--- src/rtl/out_port_bcd.sv ---
// -----------------------------------------------------------------------------
// out_port_bcd
//
// Memory-mapped output port feeding the two-digit seven-segment display stage.
// A CPU store to PORT_ADDR is captured as the port value, and the value is
// converted to two BCD digits by a sequential shift-and-add-3 (double-dabble)
// converter. The digits and the overflow flag are registered and change only
// when a conversion commits, so the display never sees intermediate results.
//
// Ports:
//   clock      in   1   system clock, rising-edge active
//   resetn     in   1   asynchronous active-low reset
//   addr       in  32   CPU data-memory address
//   wdata      in  32   CPU store data
//   we         in   1   CPU store strobe (accepted when addr == PORT_ADDR)
//   port_data  out 32   last accepted store data (full 32 bits)
//   digit_ten  out  4   BCD tens digit, 0..9
//   digit_mod  out  4   BCD units digit, 0..9
//   ovf        out  1   committed value was greater than MAX_VAL
//   busy       out  1   conversion in progress
//   done       out  1   one-cycle pulse when digits/ovf commit
// -----------------------------------------------------------------------------
module out_port_bcd #(
  parameter logic [31:0] PORT_ADDR = 32'h0000_00C0,
  // Tied to the 7-bit binary / 2-digit BCD datapath below; changing it
  // requires widening the converter.
  parameter int unsigned MAX_VAL   = 99
) (
  input  logic        clock,
  input  logic        resetn,
  input  logic [31:0] addr,
  input  logic [31:0] wdata,
  input  logic        we,
  output logic [31:0] port_data,
  output logic [3:0]  digit_ten,
  output logic [3:0]  digit_mod,
  output logic        ovf,
  output logic        busy,
  output logic        done
);

  localparam int unsigned BIN_W   = 7;
  localparam int unsigned DIGITS  = 2;
  localparam int unsigned BCD_W   = 4 * DIGITS;
  localparam logic [2:0]  LAST_IT = 3'(BIN_W - 1);
  localparam logic [31:0] MAX_W   = 32'(MAX_VAL);

  typedef enum logic {
    IDLE  = 1'b0,
    SHIFT = 1'b1
  } state_t;

  state_t             state_q;
  logic [31:0]        port_data_q;
  logic [BIN_W-1:0]   bin_q;
  logic [BCD_W-1:0]   bcd_q;
  logic [2:0]         cnt_q;
  logic               ov_pend_q;
  logic [3:0]         digit_ten_q;
  logic [3:0]         digit_mod_q;
  logic               ovf_q;
  logic               busy_q;
  logic               done_q;

  // Write decode and input saturation.
  logic               wr_hit;
  logic               over_max;
  logic [BIN_W-1:0]   clamp_d;

  assign wr_hit   = we && (addr == PORT_ADDR);
  assign over_max = (wdata > MAX_W);
  assign clamp_d  = over_max ? MAX_W[BIN_W-1:0] : wdata[BIN_W-1:0];

  // One double-dabble iteration: correct every nibble that would overflow
  // past 9 after doubling, then shift the whole {bcd, bin} register left.
  logic [BCD_W-1:0]   bcd_adj;
  logic [BCD_W-1:0]   bcd_d;
  logic [BIN_W-1:0]   bin_d;

  genvar gi;
  generate
    for (gi = 0; gi < DIGITS; gi++) begin : g_adj
      assign bcd_adj[gi*4 +: 4] = (bcd_q[gi*4 +: 4] >= 4'd5)
                                  ? (bcd_q[gi*4 +: 4] + 4'd3)
                                  : bcd_q[gi*4 +: 4];
    end
  endgenerate

  // The adjusted MSB is always 0 for inputs <= 99, so dropping it is safe.
  assign bcd_d = {bcd_adj[BCD_W-2:0], bin_q[BIN_W-1]};
  assign bin_d = {bin_q[BIN_W-2:0], 1'b0};

  always_ff @(posedge clock or negedge resetn) begin
    if (!resetn) begin
      state_q     <= IDLE;
      port_data_q <= '0;
      bin_q       <= '0;
      bcd_q       <= '0;
      cnt_q       <= '0;
      ov_pend_q   <= 1'b0;
      digit_ten_q <= '0;
      digit_mod_q <= '0;
      ovf_q       <= 1'b0;
      busy_q      <= 1'b0;
      done_q      <= 1'b0;
    end else begin
      done_q <= 1'b0;
      if (wr_hit) begin
        // A new write always wins, including on the completion edge: the
        // in-flight conversion is abandoned without committing.
        port_data_q <= wdata;
        bin_q       <= clamp_d;
        ov_pend_q   <= over_max;
        bcd_q       <= '0;
        cnt_q       <= '0;
        state_q     <= SHIFT;
        busy_q      <= 1'b1;
      end else begin
        case (state_q)
          SHIFT: begin
            bin_q <= bin_d;
            bcd_q <= bcd_d;
            if (cnt_q == LAST_IT) begin
              // Commit from the post-shift value of this final iteration.
              digit_ten_q <= bcd_d[7:4];
              digit_mod_q <= bcd_d[3:0];
              ovf_q       <= ov_pend_q;
              done_q      <= 1'b1;
              busy_q      <= 1'b0;
              cnt_q       <= '0;
              state_q     <= IDLE;
            end else begin
              cnt_q <= cnt_q + 3'd1;
            end
          end
          default: begin
            busy_q <= 1'b0;
          end
        endcase
      end
    end
  end

  assign port_data = port_data_q;
  assign digit_ten = digit_ten_q;
  assign digit_mod = digit_mod_q;
  assign ovf       = ovf_q;
  assign busy      = busy_q;
  assign done      = done_q;

endmodule
--- config.mk ---
export PLATFORM = asap7
export DESIGN_NAME = out_port_bcd
export DESIGN_NICKNAME = d
export VERILOG_FILES = /design/src/rtl/out_port_bcd.sv
export SDC_FILE = /design/constraint.sdc
export NUM_CORES = 1
export LEC_CHECK = 0
export BUFFER_PORTS_ARGS = -buffer_cell BUFx2_ASAP7_75t_R
export CORE_ASPECT_RATIO = 0.6
export CORE_MARGIN = 1
export CORE_UTILIZATION = 50
export CORNER = WC
export CTS_CLUSTER_DIAMETER = 50
export CTS_CLUSTER_SIZE = 40
export DETAILED_ROUTE_END_ITERATION = 10
export GPL_ROUTABILITY_DRIVEN = 1
export PLACE_DENSITY_LB_ADDON = 0.15
export SYNTH_ARGS = -nofsm -noshare
export SYNTH_HDL_FRONTEND = slang
export SYNTH_SLANG_ARGS = --single-unit
--- constraint.sdc ---
# times in ps, capacitances in fF
create_clock -name clock -period 613 [get_ports clock]
set_clock_uncertainty 15 [all_clocks]
set_input_delay 61.3 -clock clock [delete_from_list [all_inputs] [get_ports clock]]
set_output_delay 61.3 -clock clock [all_outputs]
set_load 10 [all_outputs]
==> results.md, run 1 <==
- Setup tns final: 0 ps
- CP required: around 660 ps
- CP Launch Type: primary input
- Crit-path max cell delay: between 70 and 80 ps
- Final Hold Violating Endpoints: 0
- # fillers: 470
- Total wire length: 949 µm
- Crit. End Element: register
- Initial Util: 51.2%
- Critical hold path startpoint: wdata[1]
- Slew @ Worst Pin: 222 ps
- Num CTS Buffers: 9
- Async S/R FF share, synth: 100%
- CP Depth: 8
- Root buffer cell: BUFx4
- I/O Buffers: 109
- Final setup fails: 0
- Antenna viol nets, final: 0
- Cell variety after synth: 26
- R2R Path Start: state_q$_DFF_PN0_
- CORE AREA: about 90 µm²
- Most common cell in the synthesized netlist: DFFASRHQNx1
- Die W: 14.4 µm
- ANT cells: 0
- Aggregate global routing overflow: 0
- Crit-path max FO: 64
- Share of cells above drive strength 1: 46.3%
- Final nets: 563
- Yosys warning total: 1
- Top-Level Pins: 110
- Area leader, netlist: DFFASRHQNx1
- Detailed Route Iter0 Violations: approximately 130
- Most common cell on crit path: OR4x1
- Status: complete, no violations
- Clock power frac: 51.6%
- Critical path class: in -> reg
- Detailed-route DRC error count: 0
- # placed instances: 530
- Worst setup margin: 124 ps
- Pwr Density: about 2500 nW/µm²
- Register area share after synthesis: 51.8%
- Vias per inst: 6.36
- First-pass GRT wire length: 1.54 mm
- R2R Path End: digit_mod[1]$_DFFE_PN0P_
- DRT Pass-1 Iters: 4
- Die height: 9.44 µm
- Slowest-stage cell, CP: OR5x1
- Non-filler cells, final: 555
- Critical Path AT: 533 ps
- Final RePlAce weighted congestion: 0.573
- CTS-repair resized insts: 0
- Multi-input gate area in the final layout: 17.6 µm²
- Seq. cell area: 23.9 µm²
- Area Growth Syn to Fin: 28.4%
- Rows: 27
- Hold Path End: bin_q[1]$_DFFE_PN0P_
- P_int: 0.103 mW
- Vias in the first global route: 3409
- Lkg Pwr: 713 nW
- Clk buf depth: 2
- Avg WL per Cell: roughly 1.7 µm
- Via count: 3531
- Max_slew headroom: 30.5%
- Max-slew violations: 0
- CTS clk-pin slew, worst paths: 32 ps
- Fmax: between 2 and 2.5 GHz
- Logic pwr share: around 8.7%
- Worst-path cell chain: BUFx2, OR4x1, OR5x1, OR3x1, OR4x1, BUFx6f, NAND2x2, OA21x2
- RSZ-0062 raised after global routing: no
- Ys flop type: DFFASRHQNx1
- Max H-tree Level: 3
- Worst Hold Depth: 4
- Clock Sinks: 63
- Worst r2r path cells: 4
- Net Switching: 0.0419 mW
- Largest net degree at the start of global routing: 65
- Total GRT Usage: under 10%
- Pre-CTS setup slack: a little over 40 ps
- Clock latency on the worst-skew pair: 89 ps
- Die area: around 140 µm²
- Post-Synthesis Cells: 326
- CTS tree: done
- Top cell types by occurrence after synthesis: DFFASRHQNx1, INVx1, OA21x2
- Tmin final: 489 ps
- Syn Area/Cell: 0.142 µm²
- Worst path bufs/invs: 2
- Power share of the sequential group: 39.7%
- Flop-to-flop setup slack: slightly below 200 ps
- Mapped cell area: 46.1 µm²
- HPWL Detailed: 701 µm
- Top delay family on crit path: simple AND/OR/NAND/NOR gates
- Top cell type's share of synthesized area: between 50 and 60%
- Final period util: 79.8%
- Postcts setup bufs: 0
- Min-delay worst type: in -> reg
- Switch share: 28.8%
- Number of register bits inferred by synthesis: 63
- VDD IR max: 0.854 mV
- Synth top area cells: DFFASRHQNx1, OA21x2, OR2x2, INVx1, AO21x1
- Max_cap viols: 0
-- sequential cells by signal, indices dropped and copies added (netlist names), 3 cells and up --
| name | count |
|---|---|
| port_data | 32 |
| bcd_q | 8 |
| bin_q | 7 |
| digit_mod | 4 |
| digit_ten | 4 |
| cnt_q | 3 |
-- timing repair --
item	CTS	global route
hold endpoints to repair	55	0
hold buffers	9	0
endpoints found under the setup margin	0	0
-- area by class of cell --
type / instances / area share, %
flip-flops and latches: 63 / 40.3
inverters: 59 / 4.41
clock inverters: 3 / 0.443
multi-input cells: 179 / 29.8
repair buffers: 121 / 15.0
well taps: 54 / 2.66
clock buffers: 13 / 2.71
tie cells: 63 / 4.65
-- worst max path at each step --
stage / slack (ps) / endpoint / startpoint
2_1_floorplan: 124 / port_data[22]$_DFFE_PN0P_ / addr[18]
6_report: 124 / digit_mod[3]$_DFFE_PN0P_ / addr[18]
3_3_place_gp: 46 / digit_ten[1]$_DFFE_PN0P_ / addr[18]
5_1_grt: 123 / digit_mod[3]$_DFFE_PN0P_ / addr[18]
3_5_place_dp: 41 / digit_mod[3]$_DFFE_PN0P_ / addr[18]
4_1_cts: 137 / digit_mod[3]$_DFFE_PN0P_ / addr[18]
-- kinds of logic (layout without fill, tap and decap cells) --
kind of cell    Yosys count  after routing  synth area share, %
compound gates           86             86                 19.3
xor+xnor                  2              2                0.695
buf+inv                  83            196                 9.92
flops                    63             63                 51.8
other cells               1             63               0.0948
simple gates             91             91                 18.2
-- worst min-delay path, stage by stage --
cell	delay (ps)
BUFx2	23
BUFx2	28
INVx1	13
AOI22x1	13
-- power groups by stage --
stage                     Sequential [mW]  Clock, mW  Combinational, mW
after floorplan                    0.0596          0            0.00323
after global placement             0.0596          0             0.0118
after detailed placement           0.0596          0             0.0118
after CTS                          0.0579     0.0760             0.0126
after global routing               0.0578     0.0791             0.0135
final                              0.0579     0.0751             0.0127
-- metrics by stage --
| step | power, mW | area, µm² | hold slack (ps) | util (%) |
|---|---|---|---|---|
| 2_1_floorplan | 0.0628 | 48.9 | 18.1 | - |
| 3_3_place_gp | 0.0713 | 56.7 | 68.2 | 62.9 |
| 3_5_place_dp | 0.0714 | 56.7 | 69.9 | 62.9 |
| 4_1_cts | 0.146 | 59.2 | 6.17 | 65.7 |
| 5_1_grt | 0.150 | 59.2 | 2.96 | 65.7 |
| 6_report | 0.146 | 59.2 | 9.61 | 65.7 |
-- layout by cell type (no fill, tap or decap) --
cell type / netlist / final
AO21x1: 19 / 19
OA211x2: 9 / 9
OR4x1: 10 / 10
XNOR2x2: 2 / 2
BUFx10: 0 / 3
OR5x1: 6 / 6
OAI21x1: 7 / 7
AOI21x1: 4 / 4
INVx5: 0 / 1
BUFx2: 17 / 120
TIEHIx1: 1 / 63
OA21x2: 44 / 44
INVx1: 58 / 58
DFFASRHQNx1: 63 / 63
NAND2x2: 1 / 1
INVx4: 0 / 1
BUFx3: 4 / 1
NOR2x2: 1 / 1
BUFx6f: 1 / 1
AND3x1: 6 / 6
NAND2x1: 17 / 17
INVx3: 1 / 2
AND2x2: 5 / 5
BUFx4: 0 / 9
AO22x2: 1 / 1
OR2x2: 31 / 31
NOR2x1: 6 / 6
AOI22x1: 2 / 2
OR3x1: 8 / 8
-- per-layer routing --
metal / global-route usage (%) / vias to the layer above / wire, µm
M4: 4.96 / 71 / 125
M2: 21.0 / 1884 / 370
M5: 3.38 / 0 / 64
M6: 0 / 0 / 0
M7: 0 / - / 0
M3: 15.0 / 252 / 389
M1: - / 1324 / -
Note: power is estimated with default switching activity, not from simulation.
==> inputs of run 2 (changes only) <==
ABC_AREA = 1   (was unset)
clock period = 460 ps   (was 613 ps; I/O delays follow)
==> results.md, run 2 <==
- Most common cell in the synthesized netlist: NOR2x1 (was DFFASRHQNx1)
- Worst-path cell chain: NOR2x1, AND2x2, NAND2x1, BUFx2, OAI21x1, OAI21x1 (was BUFx2, OR4x1, OR5x1, OR3x1, OR4x1, BUFx6f, NAND2x2, OA21x2)
- Number of register bits inferred by synthesis: 63 (unchanged)
- Initial Util: 51.0% (was 51.2%)
- Area leader, netlist: DFFASRHQNx1 (unchanged)
- Synth top area cells: DFFASRHQNx1, NOR2x1, INVx1, NAND2x1, OAI21x1 (was DFFASRHQNx1, OA21x2, OR2x2, INVx1, AO21x1)
- Total wire length: 1.14 mm (was 949 µm)
- HPWL Detailed: 889 µm (was 701 µm)
- Most common cell after layout, fill and taps aside: BUFx2 (unchanged)
- Pwr Density: 2990 nW/µm² (was 2460 nW/µm²)
- Final period util: around 81%
- Clk buf depth: 2 (unchanged)
- Top-Level Pins: 110 (unchanged)
- Syn Area/Cell: 0.131 µm² (was 0.142 µm²)
- Die height: 10.2 µm (was 9.44 µm)
- Crit. End Element: register (unchanged)
- Logic pwr share: 14.2% (was 8.7%)
- Slew @ Worst Pin: 120 ps (was 222 ps)
- Num CTS Buffers: 9 (unchanged)
- Detailed-route DRC error count: 0 (unchanged)
- Commonest non-fill, non-tap cells in the layout: BUFx2, NOR2x1, INVx1 (was BUFx2, DFFASRHQNx1, TIEHIx1)
- Max_cap viols: 0 (unchanged)
- Register area share after synthesis: 42.1% (was 51.8%)
- Tmin final: ~370 ps
- CTS tree: done (unchanged)
- Status: complete, no violations (unchanged)
- CORE AREA: 111 µm² (was 90.1 µm²)
- Critical Path AT: 411 ps (was 533 ps)
- First-pass GRT wire length: 1.85 mm (was 1.54 mm)
- Die W: 15.7 µm (was 14.4 µm)
- Multi-input gate area in the final layout: 27.8 µm² (was 17.6 µm²)
- RSZ-0062 raised after global routing: no (unchanged)
- Async S/R FF share, synth: 100% (unchanged)
- Post-Synthesis Cells: 432 (was 326)
- Lkg Pwr: 837 nW (was 713 nW)
- Slowest-stage cell, CP: DFFASRHQNx1 (was OR5x1)
- Max-slew violations: 0 (unchanged)
- Most common cell on crit path: OAI21x1 (was OR4x1)
- Vias per inst: 5.99 (was 6.36)
- Worst r2r path cells: 6 (was 4)
- Final RePlAce weighted congestion: 0.566 (was 0.573)
- Ys flop type: DFFASRHQNx1 (unchanged)
- Final nets: 730 (was 563)
- # fillers: 640 (was 470)
- Rows: 30 (was 27)
- Worst Hold Depth: 3 (was 4)
- Power share of the sequential group: 43.4% (was 39.7%)
- Aggregate global routing overflow: 0 (unchanged)
- Share of cells above drive strength 1: 36.6% (was 46.3%)
- P_int: 0.160 mW (was 0.103 mW)
- Max_slew headroom: 62.6% (was 30.5%)
- Largest net degree at the start of global routing: 40 (was 65)
- Root buffer cell: BUFx4 (unchanged)
- Setup tns final: 0 ps (unchanged)
- Critical path class: reg -> reg (was in -> reg)
- Seq. cell area: 23.9 µm² (unchanged)
- Switch share: 27.4% (was 28.8%)
- Area Growth Syn to Fin: 30.2% (was 28.4%)
- Total GRT Usage: 8.93% (was 8.92%)
- # placed instances: 664 (was 530)
- Crit-path max cell delay: 112 ps (was 73 ps)
- Antenna viol nets, final: 0 (unchanged)
- Non-filler cells, final: 727 (was 555)
- CP required: 500 ps (was 657 ps)
- Fmax: about 2.7 GHz
- Clock latency on the worst-skew pair: 89 ps (about the same)
- Top cell type's share of synthesized area: 42.1% (was 51.8%)
- VDD IR max: 1.35 mV (was 0.854 mV)
- Avg WL per Cell: 1.56 µm (was 1.71 µm)
- ANT cells: 0 (unchanged)
- Min-delay worst type: in -> reg (unchanged)
- Max H-tree Level: 3 (unchanged)
- DRT Pass-1 Iters: 3 (was 4)
- Detailed Route Iter0 Violations: 67 (was 125)
- Final Hold Violating Endpoints: 0 (unchanged)
- CP Launch Type: register (was primary input)
- Top cell types by occurrence after synthesis: NOR2x1, INVx1, DFFASRHQNx1 (was DFFASRHQNx1, INVx1, OA21x2)
- Mapped cell area: 56.7 µm² (was 46.1 µm²)
- Crit-path max FO: 6 (was 64)
- Clock Sinks: 63 (unchanged)
- Yosys warning total: 1 (unchanged)
- Cell variety after synth: 29 (was 26)
- Vias in the first global route: 4220 (was 3409)
- CTS clk-pin slew, worst paths: 31 ps (was 32 ps)
- I/O Buffers: 109 (unchanged)
- Die area: 161 µm² (was 136 µm²)
- Max reg flops: 32 (unchanged)
- Final setup fails: 0 (unchanged)
- Clock power frac: 42.3% (was 51.6%)
- Net Switching: 0.0607 mW (was 0.0419 mW)
- Via count: 4358 (was 3531)
==> run 2: cell types whose count changed after synthesis, moves of 13 or more <==
cell	before	now
BUFx2	17	4
NOR2x1	6	114
NAND2x1	17	36
OA21x2	44	10
OAI21x1	7	27
AO21x2	0	18
OR2x2	31	6
INVx1	58	74
==> run 2: kinds of logic (layout without fill, tap and decap cells) <==
group	after synthesis	after routing	share of synthesized area [%]
other	1	63	0.0771
buffers and inverters	87	260	8.71
flip-flops	63	63	42.1
AO/OA/AOI/OAI	84	84	15.5
AND/OR/NAND/NOR	197	197	33.6
==> run 2: critical path: cells and delay by family (launching register included) <==
| kind | cells | cell delay [ps] |
|---|---|---|
| AOI/OAI and AO/OA | 2 | 38 |
| buffers and inverters | 1 | 59 |
| DFF | 1 | 112 |
| and+or+nand+nor | 3 | 113 |
==> run 2: final timing paths <==
check                                      start                        end  slack [ps]
min in group asynchronous                 resetn  port_data[30]$_DFFE_PN0P_           9
min                                    wdata[14]  port_data[14]$_DFFE_PN0P_           3
max reg2reg                 cnt_q[1]$_DFFE_PN0P_   digit_mod[0]$_DFFE_PN0P_          89
max in group asynchronous                 resetn       bin_q[6]$_DFFE_PN0P_         372
min reg2reg                ov_pend_q$_DFFE_PN0P_            ovf$_DFFE_PN0P_          62
max                         cnt_q[1]$_DFFE_PN0P_   digit_mod[0]$_DFFE_PN0P_          89
==> run 2: repair_timing <==
action / CTS / global route
hold endpoints to repair: 72 / 6
hold buffers: 42 / 6
setup buffers: 0 / 0
==> run 2: cell type report <==
type                    count  share of cell area (%)
clock buffers              13                    2.13
clock inverters             2                   0.197
inverters                  77                    4.64
multi-input cells         281                    37.7
flip-flops and latches     63                    32.3
well taps                  60                    2.37
tie cells                  63                    3.73
repair buffers            168                    16.9
==> run 2: metal layers <==
metal  vias up  global-route usage, %  wire (µm)
M6           0                      0          0
M4          75                   3.86        125
M5           0                   2.80         59
M3         271                   16.6        519
M7           -                      0          0
M1        1715                      -          -
M2        2297                   20.6        433
==> run 2: stage by stage <==
step / area (µm²) / total power, mW / hold WS, ps / setup slack (ps) / utilization [%]
finish: 73.9 / 0.221 / 3.05 / 89.1 / 66.5
global route: 73.9 / 0.228 / 0.204 / 77.8 / 66.5
CTS: 73.4 / 0.222 / 0.979 / 88.8 / 66.1
global placement: 68.6 / 0.124 / 67.5 / 53.0 / 61.7
floorplan: 59.4 / 0.110 / 2.75 / 86.3 / -
detailed placement: 68.6 / 0.125 / 69.1 / 49.0 / 61.7
==> run 2: power groups by stage <==
stage | sequential (mW) | combinational (mW) | clock [mW]
floorplan | 0.0988 | 0.0109 | 0
global route | 0.0959 | 0.0334 | 0.0989
CTS | 0.0960 | 0.0307 | 0.0953
finish | 0.0960 | 0.0315 | 0.0936
global placement | 0.0987 | 0.0256 | 0
detailed placement | 0.0987 | 0.0258 | 0
==> inputs of run 3 (changes only) <==
clock period = 300 ps   (was 460 ps; I/O delays follow)
==> results.md, run 3 (same netlist as run 2, synthesis figures left out) <==
- Lkg Pwr: 1310 nW (was 837 nW)
- Root buffer cell: BUFx4 (unchanged)
- Aggregate global routing overflow: 0 (unchanged)
- Slowest-stage cell, CP: DFFASRHQNx1 (unchanged)
- Flop-to-flop setup slack: -43 ps (was 89 ps)
- Most common cell after layout, fill and taps aside: BUFx2 (unchanged)
- Multi-input gate area in the final layout: 29.7 µm² (was 27.8 µm²)
- Worst setup margin: -43.5 ps (was 89.1 ps)
- Vias per inst: 5.82 (was 5.99)
- Placed cell area: 76.2 µm² (was 68.6 µm²)
- I/O Buffers: 109 (unchanged)
- Max_cap viols: 0 (unchanged)
- VDD IR max: 1.94 mV (was 1.35 mV)
- Crit-path max FO: 3 (was 6)
- Clock Sinks: 63 (unchanged)
- CP Launch Type: register (unchanged)
- Final nets: 863 (was 730)
- Max H-tree Level: 3 (unchanged)
- Area Growth Syn to Fin: 58.5% (was 30.2%)
- Worst-path cell chain: AND2x2, NOR2x1, NOR2x1, NOR2x1, OA21x2, AO21x1, AND2x2 (was NOR2x1, AND2x2, NAND2x1, BUFx2, OAI21x1, OAI21x1)
- Detailed Route Iter0 Violations: 85 (was 67)
- Total GRT Usage: 10.6% (was 8.93%)
- Pre-CTS setup slack: -74.8 ps (was 49.0 ps)
- Total wire length: 1.37 mm (was 1.14 mm)
- Max reg flops: 32 (unchanged)
- Commonest non-fill, non-tap cells in the layout: BUFx2, NOR2x1, DFFASRHQNx1, TIEHIx1, INVx1 (was BUFx2, NOR2x1, INVx1)
- Via count: 5010 (was 4358)
- CP required: 348 ps (was 500 ps)
- Hold Path End: port_data[24]$_DFFE_PN0P_ (was port_data[14]$_DFFE_PN0P_)
- Vias in the first global route: 4866 (was 4220)
- Clk buf depth: 2 (unchanged)
- R2R Path End: bcd_q[4]$_DFFE_PN0P_ (was digit_mod[0]$_DFFE_PN0P_)
- CTS clk-pin slew, worst paths: 37 ps (was 31 ps)
- Final period util: 114% (was 80.6%)
- Avg WL per Cell: 1.59 µm (was 1.56 µm)
- CORE AREA: 111 µm² (unchanged)
- Design area: 89.9 µm² (was 73.9 µm²)
- M3 Track Usage GR: 21.6% (was 16.6%)
- Crit. End Element: register (unchanged)
- M2 Use GR: 22.8% (was 20.6%)
- Antenna viol nets, final: 0 (unchanged)
- Final setup fails: 42 (was 0)
- Die W: 15.7 µm (unchanged)
- Detailed-route DRC error count: 0 (unchanged)
- Violated checks: negative setup slack
- Pwr Density: 3820 nW/µm² (was 2990 nW/µm²)
- Worst Hold Depth: 4 (was 3)
- Most Used Layer, Global Route: M2 (unchanged)
- DRT Pass-1 Iters: 4 (was 3)
- Final hold slack: 6.27 ps (was 3.05 ps)
- ANT cells: 0 (unchanged)
- Seq. cell area: 23.9 µm² (unchanged)
- Die height: 10.2 µm (unchanged)
- Fmax: 2.91 GHz (was 2.70 GHz)
- HPWL Detailed: 976 µm (was 889 µm)
- Die area: 161 µm² (unchanged)
- # fillers: 530 (was 640)
- R2R Path Start: bcd_q[1]$_DFFE_PN0P_ (was cnt_q[1]$_DFFE_PN0P_)
- Crit-path max cell delay: 96 ps (was 112 ps)
- Critical path class: reg -> reg (unchanged)
- Largest net degree at the start of global routing: 28 (was 40)
- Clock latency on the worst-skew pair: 92 ps (was 89 ps)
- CTS tree: done (unchanged)
- Worst r2r path cells: 7 (was 6)
- Tmin final: 343 ps (was 371 ps)
- Final RePlAce weighted congestion: 0.555 (was 0.566)
- Most common cell on crit path: NOR2x1 (was OAI21x1)
- Rows: 30 (unchanged)
- Critical Path AT: 391 ps (was 411 ps)
- Final Hold Violating Endpoints: 0 (unchanged)
- Setup tns final: -520 ps (was 0 ps)
- Overall power: 0.344 mW (was 0.221 mW)
- Slew @ Worst Pin: 193 ps (was 120 ps)
- Grt M4 use: 3.91% (was 3.86%)
- Min-delay worst type: in -> reg (unchanged)
- Status: complete, but fails checks (was complete, no violations)
- Max_slew headroom: 39.8% (was 62.6%)
- Critical hold path startpoint: wdata[24] (was wdata[14])
- RSZ-0062 raised after global routing: yes (was no)
- Top-Level Pins: 110 (unchanged)
- Share of cells above drive strength 1: 53.1% (was 36.6%)
- Max-slew violations: 0 (unchanged)
- Initial Util: 51.0% (unchanged)
- Num CTS Buffers: 9 (unchanged)
- First-pass GRT wire length: 2.15 mm (was 1.85 mm)
## run 3: changes by cell type in the layout (fill, tap and decap cells not counted), sizes merged
cell	previous run	this run
INV	79	83
BUF	181	311
## run 3: layout make-up
type,instances,area share [%]
clock buffer,10,1.22
multi-input combinational,281,33.0
sequential,63,26.6
clock inverter,6,0.600
timing repair buffer,301,29.4
inverter,77,4.25
tie,63,3.06
tap,60,1.95
## run 3: worst max-delay path by stage
stage,from,endpoint,slack [ps],cells past startpoint
finish,bcd_q[1]$_DFFE_PN0P_,bcd_q[4]$_DFFE_PN0P_,-43,7
global route,bcd_q[0]$_DFFE_PN0P_,bcd_q[4]$_DFFE_PN0P_,-52,7
CTS,bcd_q[0]$_DFFE_PN0P_,bcd_q[4]$_DFFE_PN0P_,-41,7
detailed placement,addr[23],port_data[24]$_DFFE_PN0P_,-75,9
global placement,addr[23],bin_q[1]$_DFFE_PN0P_,-69,10
floorplan,cnt_q[1]$_DFFE_PN0P_,digit_mod[0]$_DFFE_PN0P_,-49,6
## run 3: critical path, delay by kind of cell, from the launching register on
kind | cells | cell delay, ps
AOI/OAI and AO/OA | 2 | 62
DFF | 1 | 96
and+or+nand+nor | 5 | 142
## run 3: per-stage QoR
step | cells | utilization (%)
6_report | 861 | 80.9
5_1_grt | 861 | 80.9
4_1_cts | 836 | 79.1
3_5_place_dp | 730 | 68.5
3_3_place_gp | 730 | 68.5
2_1_floorplan | 494 | -
## run 3: routing by layer
layer  part of all wire (%)  wire length [µm]
M2                       37               503
M3                       49               674
M4                      9.4               129
M5                      4.7                64
M6                        0                 0
M7                        0                 0
## run 3: report_power, final
| part | total [mW] | internal [mW] | leakage (nW) | switching, mW |
|---|---|---|---|---|
| combinational | 0.0585 | 0.0269 | 1110 | 0.0305 |
| sequential | 0.147 | 0.147 | 169 | 0.00000000260 |
| clock | 0.139 | 0.0594 | 27.0 | 0.0791 |
| total | 0.344 | 0.233 | 1310 | 0.110 |
## run 3: repair_timing
item / 4_1_cts / 5_1_grt
hold endpoints to repair: 58 / 3
hold buffers: 59 / 3
setup endpoints to repair: 70 / 71
setup buffers: 31 / 22
resized for setup: 146 / 10
pin swaps: 16 / 7
